===== src/rtl/ehgu_fifo_wr_arb.sv =====
// Round-robin burst write arbiter sharing one ehgu_fifo write port.
// A credit counter mirrors free FIFO entries so the FIFO can never be overrun;
// read-side pops return credits.
module ehgu_fifo_wr_arb #(
  parameter  int NREQ   = 4,
  parameter  int DWIDTH = 8,
  parameter  int DEPTH  = 32,
  parameter  int BURST  = 4,
  localparam int CWIDTH = $clog2(DEPTH + 1)
) (
  input  logic                   clk,
  input  logic                   rst,
  input  logic [NREQ-1:0]        req_valid,
  input  logic [NREQ*DWIDTH-1:0] req_data,
  output logic [NREQ-1:0]        req_ready,
  output logic                   fifo_en,
  output logic                   fifo_din_valid,
  output logic [DWIDTH-1:0]      fifo_din,
  input  logic                   fifo_pop,
  output logic [NREQ-1:0]        gnt,
  output logic [CWIDTH-1:0]      credits,
  output logic                   err_overflow
);

  localparam int IW = (NREQ > 1) ? $clog2(NREQ) : 1;
  localparam int BW = $clog2(BURST) + 1;

  localparam logic [CWIDTH-1:0] FULL_CREDITS = CWIDTH'(DEPTH);
  localparam logic [BW-1:0]     LAST_BEAT    = BW'(BURST - 1);
  localparam logic [IW-1:0]     LAST_IDX     = IW'(NREQ - 1);
  localparam logic [NREQ-1:0]   ONE_HOT0     = NREQ'(1);
  localparam logic [IW:0]       NREQ_W       = (IW + 1)'(NREQ);

  typedef enum logic [0:0] {
    ST_IDLE  = 1'b0,
    ST_BURST = 1'b1
  } state_t;

  state_t            state_r;
  logic [IW-1:0]     gnt_idx_r;
  logic [IW-1:0]     rr_ptr_r;
  logic [BW-1:0]     beat_cnt_r;

  logic              credit_avail_s;
  logic              accept_s;
  logic              gnt_valid_s;
  logic              last_beat_s;
  logic              burst_end_s;
  logic              pick_found_s;
  logic [IW-1:0]     pick_idx_s;
  logic [DWIDTH-1:0] gnt_data_s;

  assign credit_avail_s = (credits != {CWIDTH{1'b0}});
  assign accept_s       = |(req_valid & req_ready);
  assign gnt_valid_s    = |(req_valid & gnt);
  assign last_beat_s    = (beat_cnt_r == LAST_BEAT);
  assign gnt_data_s     = req_data[gnt_idx_r * DWIDTH +: DWIDTH];

  // A burst ends on its last beat, when the owner drops valid, or when credits run dry.
  assign burst_end_s = (accept_s && last_beat_s) || !gnt_valid_s ||
                       (!credit_avail_s && !accept_s);

  // Only the granted requester may be accepted, and only while a FIFO slot is free.
  always_comb begin
    if (state_r == ST_BURST && credit_avail_s) begin
      req_ready = gnt;
    end else begin
      req_ready = {NREQ{1'b0}};
    end
  end

  // Round-robin search: first valid requester strictly after rr_ptr, wrapping.
  always_comb begin
    logic [IW:0] cand_sum_s;
    logic [IW:0] cand_s;
    logic        hit_s;
    pick_found_s = 1'b0;
    pick_idx_s   = {IW{1'b0}};
    cand_sum_s   = {(IW + 1){1'b0}};
    cand_s       = {(IW + 1){1'b0}};
    hit_s        = 1'b0;
    for (int k = 1; k <= NREQ; k++) begin
      cand_sum_s   = {1'b0, rr_ptr_r} + (IW + 1)'(k);
      cand_s       = (cand_sum_s >= NREQ_W) ? (cand_sum_s - NREQ_W) : cand_sum_s;
      hit_s        = !pick_found_s && req_valid[cand_s[IW-1:0]];
      pick_idx_s   = hit_s ? cand_s[IW-1:0] : pick_idx_s;
      pick_found_s = pick_found_s | hit_s;
    end
  end

  // Arbitration FSM: grant selection, beat counting and round-robin pointer update.
  always_ff @(posedge clk) begin
    if (rst) begin
      state_r    <= ST_IDLE;
      gnt        <= {NREQ{1'b0}};
      gnt_idx_r  <= {IW{1'b0}};
      rr_ptr_r   <= LAST_IDX;
      beat_cnt_r <= {BW{1'b0}};
    end else begin
      case (state_r)
        ST_IDLE: begin
          if (credit_avail_s && pick_found_s) begin
            state_r    <= ST_BURST;
            gnt        <= ONE_HOT0 << pick_idx_s;
            gnt_idx_r  <= pick_idx_s;
            beat_cnt_r <= {BW{1'b0}};
          end else begin
            state_r    <= ST_IDLE;
          end
        end
        ST_BURST: begin
          if (burst_end_s) begin
            state_r    <= ST_IDLE;
            gnt        <= {NREQ{1'b0}};
            rr_ptr_r   <= gnt_idx_r;
            beat_cnt_r <= {BW{1'b0}};
          end else if (accept_s) begin
            beat_cnt_r <= beat_cnt_r + BW'(1);
          end else begin
            beat_cnt_r <= beat_cnt_r;
          end
        end
        default: begin
          state_r    <= ST_IDLE;
          gnt        <= {NREQ{1'b0}};
          beat_cnt_r <= {BW{1'b0}};
        end
      endcase
    end
  end

  // Write-side datapath: register the accepted word and strobe it into the FIFO.
  always_ff @(posedge clk) begin
    if (rst) begin
      fifo_en        <= 1'b0;
      fifo_din_valid <= 1'b0;
      fifo_din       <= {DWIDTH{1'b0}};
    end else begin
      fifo_en        <= 1'b1;
      fifo_din_valid <= accept_s;
      if (accept_s) begin
        fifo_din <= gnt_data_s;
      end else begin
        fifo_din <= fifo_din;
      end
    end
  end

  // Credit tracking: accepts consume, pops return; a pop on an empty FIFO is flagged.
  always_ff @(posedge clk) begin
    if (rst) begin
      credits      <= FULL_CREDITS;
      err_overflow <= 1'b0;
    end else begin
      case ({accept_s, fifo_pop})
        2'b10: credits <= credits - CWIDTH'(1);
        2'b01: begin
          if (credits == FULL_CREDITS) begin
            credits <= credits;
          end else begin
            credits <= credits + CWIDTH'(1);
          end
        end
        default: credits <= credits;
      endcase
      if (fifo_pop && credits == FULL_CREDITS) begin
        err_overflow <= 1'b1;
      end else begin
        err_overflow <= err_overflow;
      end
    end
  end

endmodule


===== config.mk =====
export PLATFORM = ihp-sg13g2
export DESIGN_NAME = ehgu_fifo_wr_arb
export DESIGN_NICKNAME = d
export VERILOG_FILES = /design/src/rtl/ehgu_fifo_wr_arb.sv
export SDC_FILE = /design/constraint.sdc
export NUM_CORES = 1
export LEC_CHECK = 0
export BUFFER_PORTS_ARGS = -buffer_cell sg13g2_buf_2
export CORE_MARGIN = 20
export CORE_UTILIZATION = 47
export DETAILED_ROUTE_END_ITERATION = 10
export HOLD_SLACK_MARGIN = 0.03
export PLACE_DENSITY = 0.82
export SLEW_MARGIN = 20
export SYNTH_ARGS = -nofsm -noshare
export SYNTH_HDL_FRONTEND = slang
export SYNTH_SLANG_ARGS = --single-unit

===== constraint.sdc =====
create_clock -name clk -period 1.29 [get_ports clk]
set_input_delay 0.387 -clock clk [delete_from_list [all_inputs] [get_ports clk]]
set_output_delay 0.387 -clock clk [all_outputs]
set_load 0.01 [all_outputs]

; Word level (Yosys, flattened, before mapping)
; Cells that the tools add are included.
[totals]
reg_bits = 29
input_bits = 39
out_inout_bits = 25
[op_classes]
addsub = 11
magnitude_cmp = 8
eq_ne = 8
n_shift = 2
mux = 30
bitwise = 6
n_reduce_logical = 25
[op_table]
columns = operator, n
row1 = $shiftx 32x6->8, 1
row2 = $mux 2, 8
row3 = $ge 3x3->1 const B, 4
row4 = $lt 2x3->1 const B, 4
row5 = $mux 4, 3
row6 = $pmux 6 s2, 1
row7 = $reduce_and 2->1, 5
row8 = $mux 3, 3
row9 = $and 4x4->4, 2
row10 = $bmux 1 s2, 4
row11 = $logic_and 1x1->1, 8
row12 = $pmux 4 s2, 1
row13 = $reduce_or 4->1, 2
row14 = $sub 2x1->2 const B, 4
row15 = $mux 1, 7
row16 = $add 2x2->3 const B, 2
row17 = $add 6x1->6 const B, 1
row18 = $eq 6x6->1 const B, 1
row19 = $logic_not 1->1, 6
row20 = $mux 6, 1
row21 = $pmux 3 s2, 1
row22 = $reduce_bool 6->1, 1
row23 = $sub 6x1->6 const B, 1
row24 = $ne 2x2->1 const B, 2
row25 = other kinds (14), 17

; Depth between registers and ports, before layout
; Gate-level depths: netlist of the first run.
[logic_depth]
word_depth = 17
ltp_mapped = 7

; Worst setup path after synthesis of the first run
; Ideal clock, no wire load.
[synth_timing]
path_kind = input port to flip-flop
startpoint = in req_valid[0]
endpoint = reg credits[5]
setup_ns = 0.122
t_arrival_ns = 1.203
path_slack_ns = -0.035
stages = 6
path_buffers = 1
cell_sequence = a22oi_1 a21o_1 buf_2 nand4_1 a221oi_1 mux2_1
[synth_via]
elab_chain_len = 5
elab_cells_between_ends = 8
cone_classes = eq/ne (3) / mux (1) / bitwise (1) / reduce/logical (3)
[synth_lines]
columns = element, line
row1 = "start, declared", 13  ; input logic [NREQ-1:0] req_valid,
row2 = $and 4x4->4 (*), 54  ; assign accept_s = |(req_valid & req_ready);
row3 = $reduce_or 4->1 (*), 54
row4 = $eq 2x1->1 / $eq 2x2->1 (equally long branches), 155  ; case ({accept_s, fifo_pop})
row5 = $ne 2x2->1 (no source line) / $reduce_bool 2->1 (equally long branches), --
row6 = $reduce_and 2->1 (no source line), --
row7 = "end signal, assigned", 156  ; 2'b10: credits <= credits - CWIDTH'(1);
row8 = "end signal, assigned", 159  ; credits <= credits;
row9 = "end signal, assigned", 161  ; credits <= credits + CWIDTH'(1);
row10 = "end, declared", 21  ; output logic [CWIDTH-1:0] credits,
; Mark *: on every way between the ends. The rest lies on a longest branch, timed or not.
; A chain may end at the register's enable or synchronous reset.

; Worst setup path in the final report of the first run
[layout_timing]
startpoint = reg credits[5]
endpoint = out req_ready[2]
[layout_via]
elab_chain_len = 3
[layout_lines]
columns = element, line
row1 = $reduce_bool 6->1, 53  ; assign credit_avail_s = (credits != {CWIDTH{1'b0}});
row2 = $logic_and 1x1->1, 65  ; if (state_r == ST_BURST && credit_avail_s) begin
row3 = $mux 4, 65
row4 = "end, declared", 15  ; output logic [NREQ-1:0] req_ready,
; No other way between the ends.

==> impl_results.md, run 1 <==
- Buf/Inv on CP: 1
- Number of tapcells: 0
- Post-DP Area: 4280 um2
- Metal4 Wirelength: roughly 400 um
- Core area: between 6000 and 7000 um2
- Endpoints failing setup: 0
- Max Buffers Root-to-Sink: 2
- Die H: 123 um
- DRC: 0
- Skew final: 0.00401 ns
- IO Port Bufs: 63
- HP Class: reg2reg
- Crit path max-delay family: simple AND/OR/NAND/NOR gates
- DRT Metal2 WL: 4.52 mm
- Share of cells above drive strength 1: 0.263
- Post-synth design cell area: around 3300 um2
- Post-route setup slack: about 0.0073 ns
- GRT Metal2 Usage: 0.208
- Min Tclk post-route: 1.28 ns
- Initial core utilization: 0.496
- Finished Cell Area: 4470 um2
- I/O Pins: between 60 and 70
- CTS sink count: 29
- Hold buffers post-CTS: 0
- Setup crit start kind: flop
- Number of synthesized register bits: 29
- CTS tree: built
- Fin crit share: 0.994
- Antenna violations before repair: 0
- Share of power burned in registers: 0.555
- Status: complete, no violations
- Pwr Density: 541 nW/um2
- Max Cap Viol: 0
- Worst-Skew Late Latency: 0.21 ns
- CP max stage delay: 0.19 ns
- Slew @ Worst Pin: 0.244 ns
- Gr usage total: 0.0704
- Final antenna-violating net count: 0
- Post-Syn Instances: 194
- TritonCTS buffer count: 9
- Register area share after synthesis: 0.434
- Critical-path top delay cell: nor4_2
- Leak: 157 nW
- Detailed Route WL: ~7.6 mm
- Busiest layer in global routing: Metal2
- Comb pwr share: 0.249
- Die area: 15200 um2
- Max-fanout violation count: 0
- Area Overhead vs Synth: 36.8%
- First-pass GRT wire length: 11.8 mm
- Syn. warnings: 1
- H-tree depth: 3
- Via count: 1804
- Nets: 369
- Crit path cell chain: nor4_2 -> a21oi_2 -> and2_1 -> buf_2
- Clk pwr share: 0.196
- Fmax: 780 MHz
- Crit Path Class: reg2out
- Routed length on Metal3: 2.73 mm
- Worst Path Arrival: 0.90 ns
- Final Hold Violating Endpoints: 0
- Metal4 GRT Util: 0
- Setup crit end kind: output pin
- Router iterations before antenna repair: 4
- Total gr overflow: 0
- Slew HR: 0.903
- Global routing usage on Metal3: 0.0894
- Netlist cell types: 33
- NetSw: 0.531 mW
- Post-DP HPWL: 6.31 mm
- Worst VDD drop: 5.01 mV
- Worst-path clk slew: ~0.040 ns
- Vias in the first global route: 1799
- # rows: 21
- Crit-path max FO: 5
- Post-Place Worst Slack: -0.122 ns
- Top FF cell, synth: dfrbpq_1
- RSZ-0062 raised after global routing: true
- Routability cong.: between 0.5 and 0.6
- Clock Tree Root: buf_4
- Drt wl/cell: 23.1 um
- DR vias/cell: 5.45
- Critical Path RT: approximately 0.90 ns
- Initial detailed-routing violation count: 100
- Largest net degree at the start of global routing: 9
- Slew Viols, Final: 0
- Die W: ~120 um
- Int Pwr: 1.89 mW
- Sw Ratio: 0.219
- # diodes: 0
- Syn_area_per_cell: approximately 17 um2
[cells in the final DEF (no fill, tap or decap)]
cell / count
nand3b_1: 3
dfrbpq_1: 29
buf_1: 37
a21oi_2: 2
a21o_1: 6
nand4_1: 3
a221oi_1: 3
nor2b_2: 1
or4_1: 1
buf_4: 9
nand2_1: 23
or2_1: 5
nor4_2: 1
nor2_1: 10
a22oi_1: 7
buf_2: 68
tiehi: 29
nor3_1: 5
nand2b_1: 8
o21ai_1: 5
mux2_1: 7
and3_1: 4
nand2_2: 1
mux4_1: 8
nor2b_1: 9
inv_1: 8
and2_1: 6
buf_8: 3
xor2_1: 2
nand3_1: 9
nor2_2: 2
a21oi_1: 15
nor4_1: 2
[metal layers]
metal	vias up	part of all wire
Metal2	776	0.59
Metal4	0	0.053
Metal1	968	-
Metal3	60	0.36
Metal5	-	0
[Yosys cell counts (all sizes together), types with 2 or more instances]
master  instances  area (um2)
a21o            6        76.2
a21oi          17         160
a221oi          3        43.5
a22oi           7        75.9
and2            6        54.4
and3            4        50.8
buf            11         109
dfrbpq         29        1420
inv             5        27.2
mux2            7         127
mux4            8         305
nand2          24         178
nand2b          8        72.6
nand3           9        81.6
nand3b          3        38.1
nand4           3        32.7
nor2           12        94.3
nor2b          10        94.3
nor3            5        45.4
nor4            3        43.5
o21ai           5        45.4
or2             5        45.4
xor2            2        29.0
[per-stage QoR]
stage | util | TNS [ns] | cells | hold WS, ns | total power, mW
floorplan | - | -0.0248 | 222 | 0.257 | 1.74
global placement | 0.650 | -0.778 | 316 | 0.270 | 1.93
detailed placement | 0.650 | -1.32 | 316 | 0.270 | 1.94
CTS | 0.675 | -0.0528 | 330 | 0.283 | 2.43
global route | 0.679 | -0.323 | 331 | 0.296 | 2.53
finish | 0.679 | 0 | 331 | 0.281 | 2.42
[state kept, by name, indices dropped and copies added, names as in the netlist, 2 cells and up]
name and cells:
credits 6, gnt 4, beat_cnt_r 3, gnt_idx_r 2, fifo_din 8, rr_ptr_r 2
[cells by family after synthesis]
| family | Yosys count | share of synthesized area |
|---|---|---|
| buffers and inverters | 16 | 0.0416 |
| AO/OA/AOI/OAI | 38 | 0.123 |
| flip-flops | 29 | 0.434 |
| multiplexers | 15 | 0.132 |
| AND/OR/NAND/NOR | 93 | 0.258 |
| XOR/XNOR | 2 | 0.00887 |
| other | 1 | 0.00222 |
[power by group through the flow]
| stage | Combinational, mW | Clock (mW) | Sequential (mW) |
|---|---|---|---|
| after floorplan | 0.366 | 0 | 1.37 |
| after global placement | 0.570 | 0 | 1.36 |
| after detailed placement | 0.586 | 0 | 1.36 |
| after CTS | 0.592 | 0.491 | 1.34 |
| after global routing | 0.657 | 0.528 | 1.35 |
| final | 0.602 | 0.474 | 1.34 |
[repair_timing]
item,CTS,global route
cloned,0,0
pin swaps,6,3
endpoints found under the setup margin,4,12
gates resized for setup,1,2
setup buffers,2,2
[final timing paths]
check                                    from             to  slack, ns  cells after the start
worst max-delay path               credits[5]   req_ready[2]      0.007                      4
worst min-delay path            beat_cnt_r[2]  beat_cnt_r[2]       0.28                      1
worst max register to register     credits[5]    rr_ptr_r[0]       0.07                      8
worst min register to register  beat_cnt_r[2]  beat_cnt_r[2]       0.28                      1
[layout make-up]
cell class / instances / area [um2]
Inverter: 5 / 27.2
Multi-Input combinational cell: 148 / 1710
Clock buffer: 9 / 131
Clock inverter: 3 / 16.3
Fill cell: 348 / 2120
Sequential cell: 29 / 1420
Timing Repair Buffer: 108 / 956
Tie cell: 29 / 210
(Power assumes the default switching activity.)
==> run 2: changes to the inputs <==
--- a/config.mk
+++ b/config.mk
@@ -11,6 +11,7 @@
 export DETAILED_ROUTE_END_ITERATION = 10
 export HOLD_SLACK_MARGIN = 0.03
 export PLACE_DENSITY = 0.82
+export SETUP_SLACK_MARGIN = 0.2
 export SLEW_MARGIN = 20
 export SYNTH_ARGS = -nofsm -noshare
 export SYNTH_HDL_FRONTEND = slang
==> run 2 against run 1 <==
The run now ends with negative setup slack unresolved. Die area unchanged. Cell count increased by 6.0%. Core utilization increased by 6.1 points. Fmax decreased by 1.6%. First-iteration DRC count increased by 71%. Via count increased by 8.7%. Register-to-register slack got worse by 0.08 ns. Critical path type is now reg2reg. Largest power group unchanged.
==> impl_results.md, run 2 (synthesis gave the netlist of run 1 again) <==
- Max Cap Viol: 0
- RSZ-0062 raised after global routing: true
- Failing checks: negative setup slack
- Post-DP Area: 4280 um2
- Fmax: 767 MHz
- Fin crit share: 1.01
- IO Port Bufs: 63
- Min Tclk post-route: 1.30 ns
- Die H: 123 um
- Via count: about 2000
- DR vias/cell: approximately 5.6
- Endpoints failing setup: 5
- CTS sink count: 29
- Detailed Route WL: ~8.7 mm
- Finished Cell Area: 4880 um2
- Worst-Skew Late Latency: 0.22 ns
- Gr usage total: 0.0747
- # rows: 21
- Fillcell total: 286
- Max Buffers Root-to-Sink: 2
- Slew Viols, Final: 0
- Area Overhead vs Synth: 49.0%
- DRC: 0
- Status: finished with violations
- Worst Path Arrival: 1.40 ns
- TritonCTS buffer count: 9
- Critical-path top delay cell: dfrbpq_2
- Most frequent cells in the layout: buf_2, buf_1, tiehi, dfrbpq_1, nand2_2
- Crit path max-delay family: buffers and inverters
- CP max stage delay: between 0.15 and 0.2 ns
- Crit Path Class: reg2reg
- Critical Path RT: 1.39 ns
- Setup crit end kind: flop
- Slew @ Worst Pin: about 0.25 ns
- DRT Metal2 WL: around 5.2 mm
- Max-fanout violation count: 0
- # diodes: 0
- Pwr Density: about 530 nW/um2
- Leak: approximately 150 nW
- Sum of negative setup slack: -0.0187 ns
- Register area: between 1000 and 1500 um2
- H-tree depth: 3
- CTS tree: built
- Metal4 Wirelength: 333 um
- I/O Pins: 64
- Router iterations before antenna repair: 4
- Most common cell after layout, fill and taps aside: buf_2
- Nets: 385
- Worst-path clk slew: roughly 0.04 ns
- HP Class: reg2reg
- Initial core utilization: 0.496
- Antenna violations before repair: 0
- Largest net degree at the start of global routing: 9
- Setup crit start kind: flop
- Die W: 123 um
- Post-DP HPWL: 6.03 mm
- Post-route setup slack: -0.0133 ns
- Crit-path max FO: 4
- Crit path cell chain: nor4_2 -> buf_1 -> buf_8 -> a221oi_1 -> buf_2 -> nand3b_1 -> o21ai_1 -> mux2_1
- Drt wl/cell: between 20 and 25 um
- First-pass GRT wire length: 12.6 mm
- Worst VDD drop: 3.74 mV
- Max FFs per register: 8
- Biggest regs: fifo_din: 8 flops, credits: 6 flops, gnt: 4 flops
- Slew HR: 0.902
- Final Hold Violating Endpoints: 0
- Die area: 15200 um2
- Footprint of the multi-input gates: 1840 um2
- Number of tapcells: 0
- Skew final: 0.00711 ns
- Total gr overflow: 0
- Share of cells above drive strength 1: 0.382
- Clock Tree Root: buf_4
- Core area: 6590 um2
- Biggest register: fifo_din
- Final antenna-violating net count: 0
- Routability cong.: between 0.5 and 0.6
- Buf/Inv on CP: 3
- Initial detailed-routing violation count: 171
- Routed length on Metal3: between 3 and 4 mm
- Vias in the first global route: 1867
## run 2: cell types whose count changed in the layout (fill, tap and decap cells not counted), moves of 9 or more
| cell | previous run | this run |
|---|---|---|
| a21oi_1 | 15 | 6 |
| a21oi_2 | 2 | 11 |
| buf_1 | 37 | 46 |
| nand2_1 | 23 | 6 |
| nand2_2 | 1 | 18 |
## run 2: worst paths after layout
| path | slack (ns) | end | depth (start not counted) | start |
|---|---|---|---|---|
| min | 0.30 | err_overflow | 2 | err_overflow |
| min reg2reg | 0.30 | err_overflow | 2 | err_overflow |
| max reg2reg | -0.01 | credits[0] | 8 | credits[0] |
| max | -0.01 | credits[0] | 8 | credits[0] |
## run 2: metal layers
metal	GRT usage	vias up	share of wire
Metal5	0	-	0
Metal4	0	0	0.038
Metal3	0.0989	87	0.36
Metal2	0.215	872	0.60
Metal1	-	1002	-
## run 2: layout make-up
| cell class | count | share of cell area |
|---|---|---|
| tie cells | 29 | 0.0432 |
| flip-flops and latches | 29 | 0.294 |
| inverters | 5 | 0.00558 |
| clock buffers | 13 | 0.0328 |
| multi-input cells | 148 | 0.378 |
| clock inverters | 3 | 0.00335 |
| repair buffers | 124 | 0.243 |
## run 2: worst register-to-register path: stages, from the launching register on
cell      delay [ns]
dfrbpq_2        0.19
nor4_2          0.19
buf_1           0.13
buf_8           0.08
a221oi_1        0.07
buf_2           0.13
nand3b_1        0.13
o21ai_1         0.07
mux2_1          0.18
## run 2: stage by stage
step           cells  power, mW  worst slack, ns  hold WS (ns)  utilization
2_1_floorplan    222       1.75          -0.0130         0.266            -
4_1_cts          341       2.54          -0.0226         0.296        0.717
3_5_place_dp     310       1.95           -0.105         0.286        0.649
3_3_place_gp     310       1.93          -0.0722         0.277        0.649
6_report         351       2.59          -0.0133         0.298        0.740
5_1_grt          351       2.69          -0.0814         0.312        0.740
## run 2: what timing repair did
action,CTS,global route
hold buffers,0,0
pin swaps,29,15
setup buffers,15,10
endpoints found under the setup margin,31,34
gates resized for setup,31,14
## run 2: power by group
group / internal (mW) / total [mW] / switching [mW]
clock: 0.296 / 0.537 / 0.241
combinational: 0.361 / 0.696 / 0.335
sequential: 1.32 / 1.36 / 0.0380
total: 1.97 / 2.59 / 0.614
==> run 3: changes to the inputs <==
--- a/config.mk
+++ b/config.mk
@@ -10,7 +10,7 @@
 export CORE_UTILIZATION = 47
 export DETAILED_ROUTE_END_ITERATION = 10
 export HOLD_SLACK_MARGIN = 0.03
-export PLACE_DENSITY = 0.82
+export PLACE_DENSITY = 0.87
 export SETUP_SLACK_MARGIN = 0.2
 export SLEW_MARGIN = 20
 export SYNTH_ARGS = -nofsm -noshare
==> run 3 against run 2 <==
Global-route usage increased by 0.26 points. Flip-flop and latch count stayed put. The run still ends with negative setup slack unresolved. Cell count down 5.7%.
==> impl_results.md, run 3 (synthesis gave the netlist of run 1 again) <==
- Gr usage total: 0.0773
- DRC: 0
- Slew HR: 0.900
- Max Buffers Root-to-Sink: 2
- Hold buffers post-CTS: 0
- Clk pwr share: 0.192
- Final antenna-violating net count: 0
- Biggest regs: fifo_din: 8 flops, credits: 6 flops, gnt: 4 flops
- Skew final: 0.00476 ns
- Critical Path RT: 1.39 ns
- TritonCTS buffer count: 9
- Routability cong.: between 0.5 and 0.6
- Comb pwr share: 0.269
- Number of tapcells: 0
- Most common cell after layout, fill and taps aside: buf_2
- Initial detailed-routing violation count: 138
- Initial core utilization: 0.496
- # diodes: 0
- Global routing usage on Metal3: 0.0979
- Crit Path Class: reg2reg
- Detailed Route WL: 8.51 mm
- Fmax: 766 MHz
- Min Tclk post-route: 1.31 ns
- Critical-path top delay cell: nor4_2
- DR vias/cell: around 5.7
- Fillcell total: 295
- Sw Ratio: 0.230
- Fin crit share: 1.01
- Largest net degree at the start of global routing: 9
- # rows: 21
- Max Cap Viol: 0
- Sum of negative setup slack: -0.0357 ns
- Die W: about 120 um
- First-pass GRT wire length: approximately 13 mm
- Post-Place Worst Slack: -0.109 ns
- Die area: between 15000 and 20000 um2
- Total gr overflow: 0
- Cell mode on critical path: buf_2
- Biggest register: fifo_din
- Pwr Density: roughly 530 nW/um2
- Worst VDD drop: between 7 and 8 mV
- Failing checks: negative setup slack
- Worst-Skew Late Latency: around 0.22 ns
- Antenna violations before repair: 0
- Register area: about 1400 um2
- Leak: 151 nW
- Metal4 GRT Util: 0
- Cells after DPL: 312
- CTS sink count: 29
- Via count: 1885
- Most frequent cells in the layout: buf_2, tiehi, buf_1, dfrbpq_1, nand2_1
- RSZ-0062 raised after global routing: true
- Layout Cells excl Fill: 331
- Crit-path max FO: 4
- NetSw: 0.580 mW
- Clock Tree Root: buf_4
- Slew Viols, Final: 0
- CTS tree: built
- Slew @ Worst Pin: approximately 0.25 ns
- Status: finished with violations
- Busiest layer in global routing: Metal2
- Crit path max-delay family: buffers and inverters
- H-tree depth: 3
- Final Hold Violating Endpoints: 0
- Int Pwr: 1.93 mW
- Footprint of the multi-input gates: ~1800 um2
- HP Class: reg2reg
- Share of cells above drive strength 1: 0.390
- GRT Metal2 Usage: 0.228
- Die H: about 120 um
- Worst-path clk slew: approximately 0.04 ns
- Max FFs per register: 8
- IO Port Bufs: 63
- Vias in the first global route: 1821
- CP max stage delay: 0.20 ns
- Worst Path Arrival: 1.40 ns
- Area Overhead vs Synth: 45.2%
- Core Util, Final: 0.721
- Post-DP HPWL: about 5.9 mm
- Router iterations before antenna repair: 4
- Core area: 6590 um2
- I/O Pins: 64
- Drt wl/cell: between 20 and 30 um
- Nets: 369
- Buf/Inv on CP: 3
- Share of power burned in registers: 0.538
- Endpoints failing setup: 6
- Crit path cell chain: nor4_2 -> buf_1 -> buf_2 -> a221oi_1 -> buf_2 -> nand3b_1 -> o21ai_1 -> mux2_1
- Setup crit start kind: flop
- Max-fanout violation count: 0
- Post-route setup slack: -0.0163 ns
- Setup crit end kind: flop
-- run 3: cell count changes in the layout (fill, tap and decap cells not counted), moves of 3 or more --
cell | previous run | this run
buf_1 | 46 | 25
nand2_1 | 6 | 15
nand2_2 | 18 | 9
buf_8 | 7 | 4
-- run 3: path summary, 6_finish.rpt --
path,start,end,slack [ns],cells past startpoint
max,credits[0],credits[0],-0.02,8
min,beat_cnt_r[2],beat_cnt_r[2],0.29,1
max reg2reg,credits[0],credits[0],-0.02,8
min reg2reg,beat_cnt_r[2],beat_cnt_r[2],0.29,1
-- run 3: final cells by class --
| cell class | instances | area share |
|---|---|---|
| Multi-Input combinational cell | 148 | 0.383 |
| Sequential cell | 29 | 0.301 |
| Timing Repair Buffer | 108 | 0.234 |
| Tie cell | 29 | 0.0443 |
| Clock buffer | 9 | 0.0275 |
| Inverter | 5 | 0.00573 |
| Clock inverter | 3 | 0.00344 |
-- run 3: what timing repair did --
| item | CTS | global route |
|---|---|---|
| resized for setup | 19 | 25 |
| setup buffers | 7 | 0 |
| setup endpoints to repair | 31 | 36 |
| pin swaps | 13 | 8 |
-- run 3: power groups by stage --
stage	logic (mW)	clock network, mW	registers (mW)
5_1_grt	0.729	0.545	1.36
3_3_place_gp	0.573	0	1.36
3_5_place_dp	0.583	0	1.36
6_report	0.677	0.484	1.35
4_1_cts	0.632	0.501	1.35
2_1_floorplan	0.377	0	1.38
-- run 3: metal layers --
layer / part of all wire / wire, um / vias up
Metal1: - / - / 974
Metal2: 0.58 / 4910 / 830
Metal3: 0.34 / 2900 / 75
Metal4: 0.075 / 638 / 6
Metal5: 0.0075 / 64 / -
-- run 3: worst reg2reg max path: stages (launching register included) --
cell and delay, ns:
dfrbpq_2 0.19, nor4_2 0.20, buf_1 0.12, buf_2 0.09
a221oi_1 0.10, buf_2 0.14, nand3b_1 0.11, o21ai_1 0.06
mux2_1 0.18
-- run 3: through the flow --
step | total power [mW] | area [um2] | hold slack [ns]
floorplan | 1.75 | 3550 | 0.266
global route | 2.63 | 4750 | 0.294
global placement | 1.93 | 4290 | 0.278
detailed placement | 1.95 | 4290 | 0.280
CTS | 2.48 | 4640 | 0.290
finish | 2.51 | 4750 | 0.290
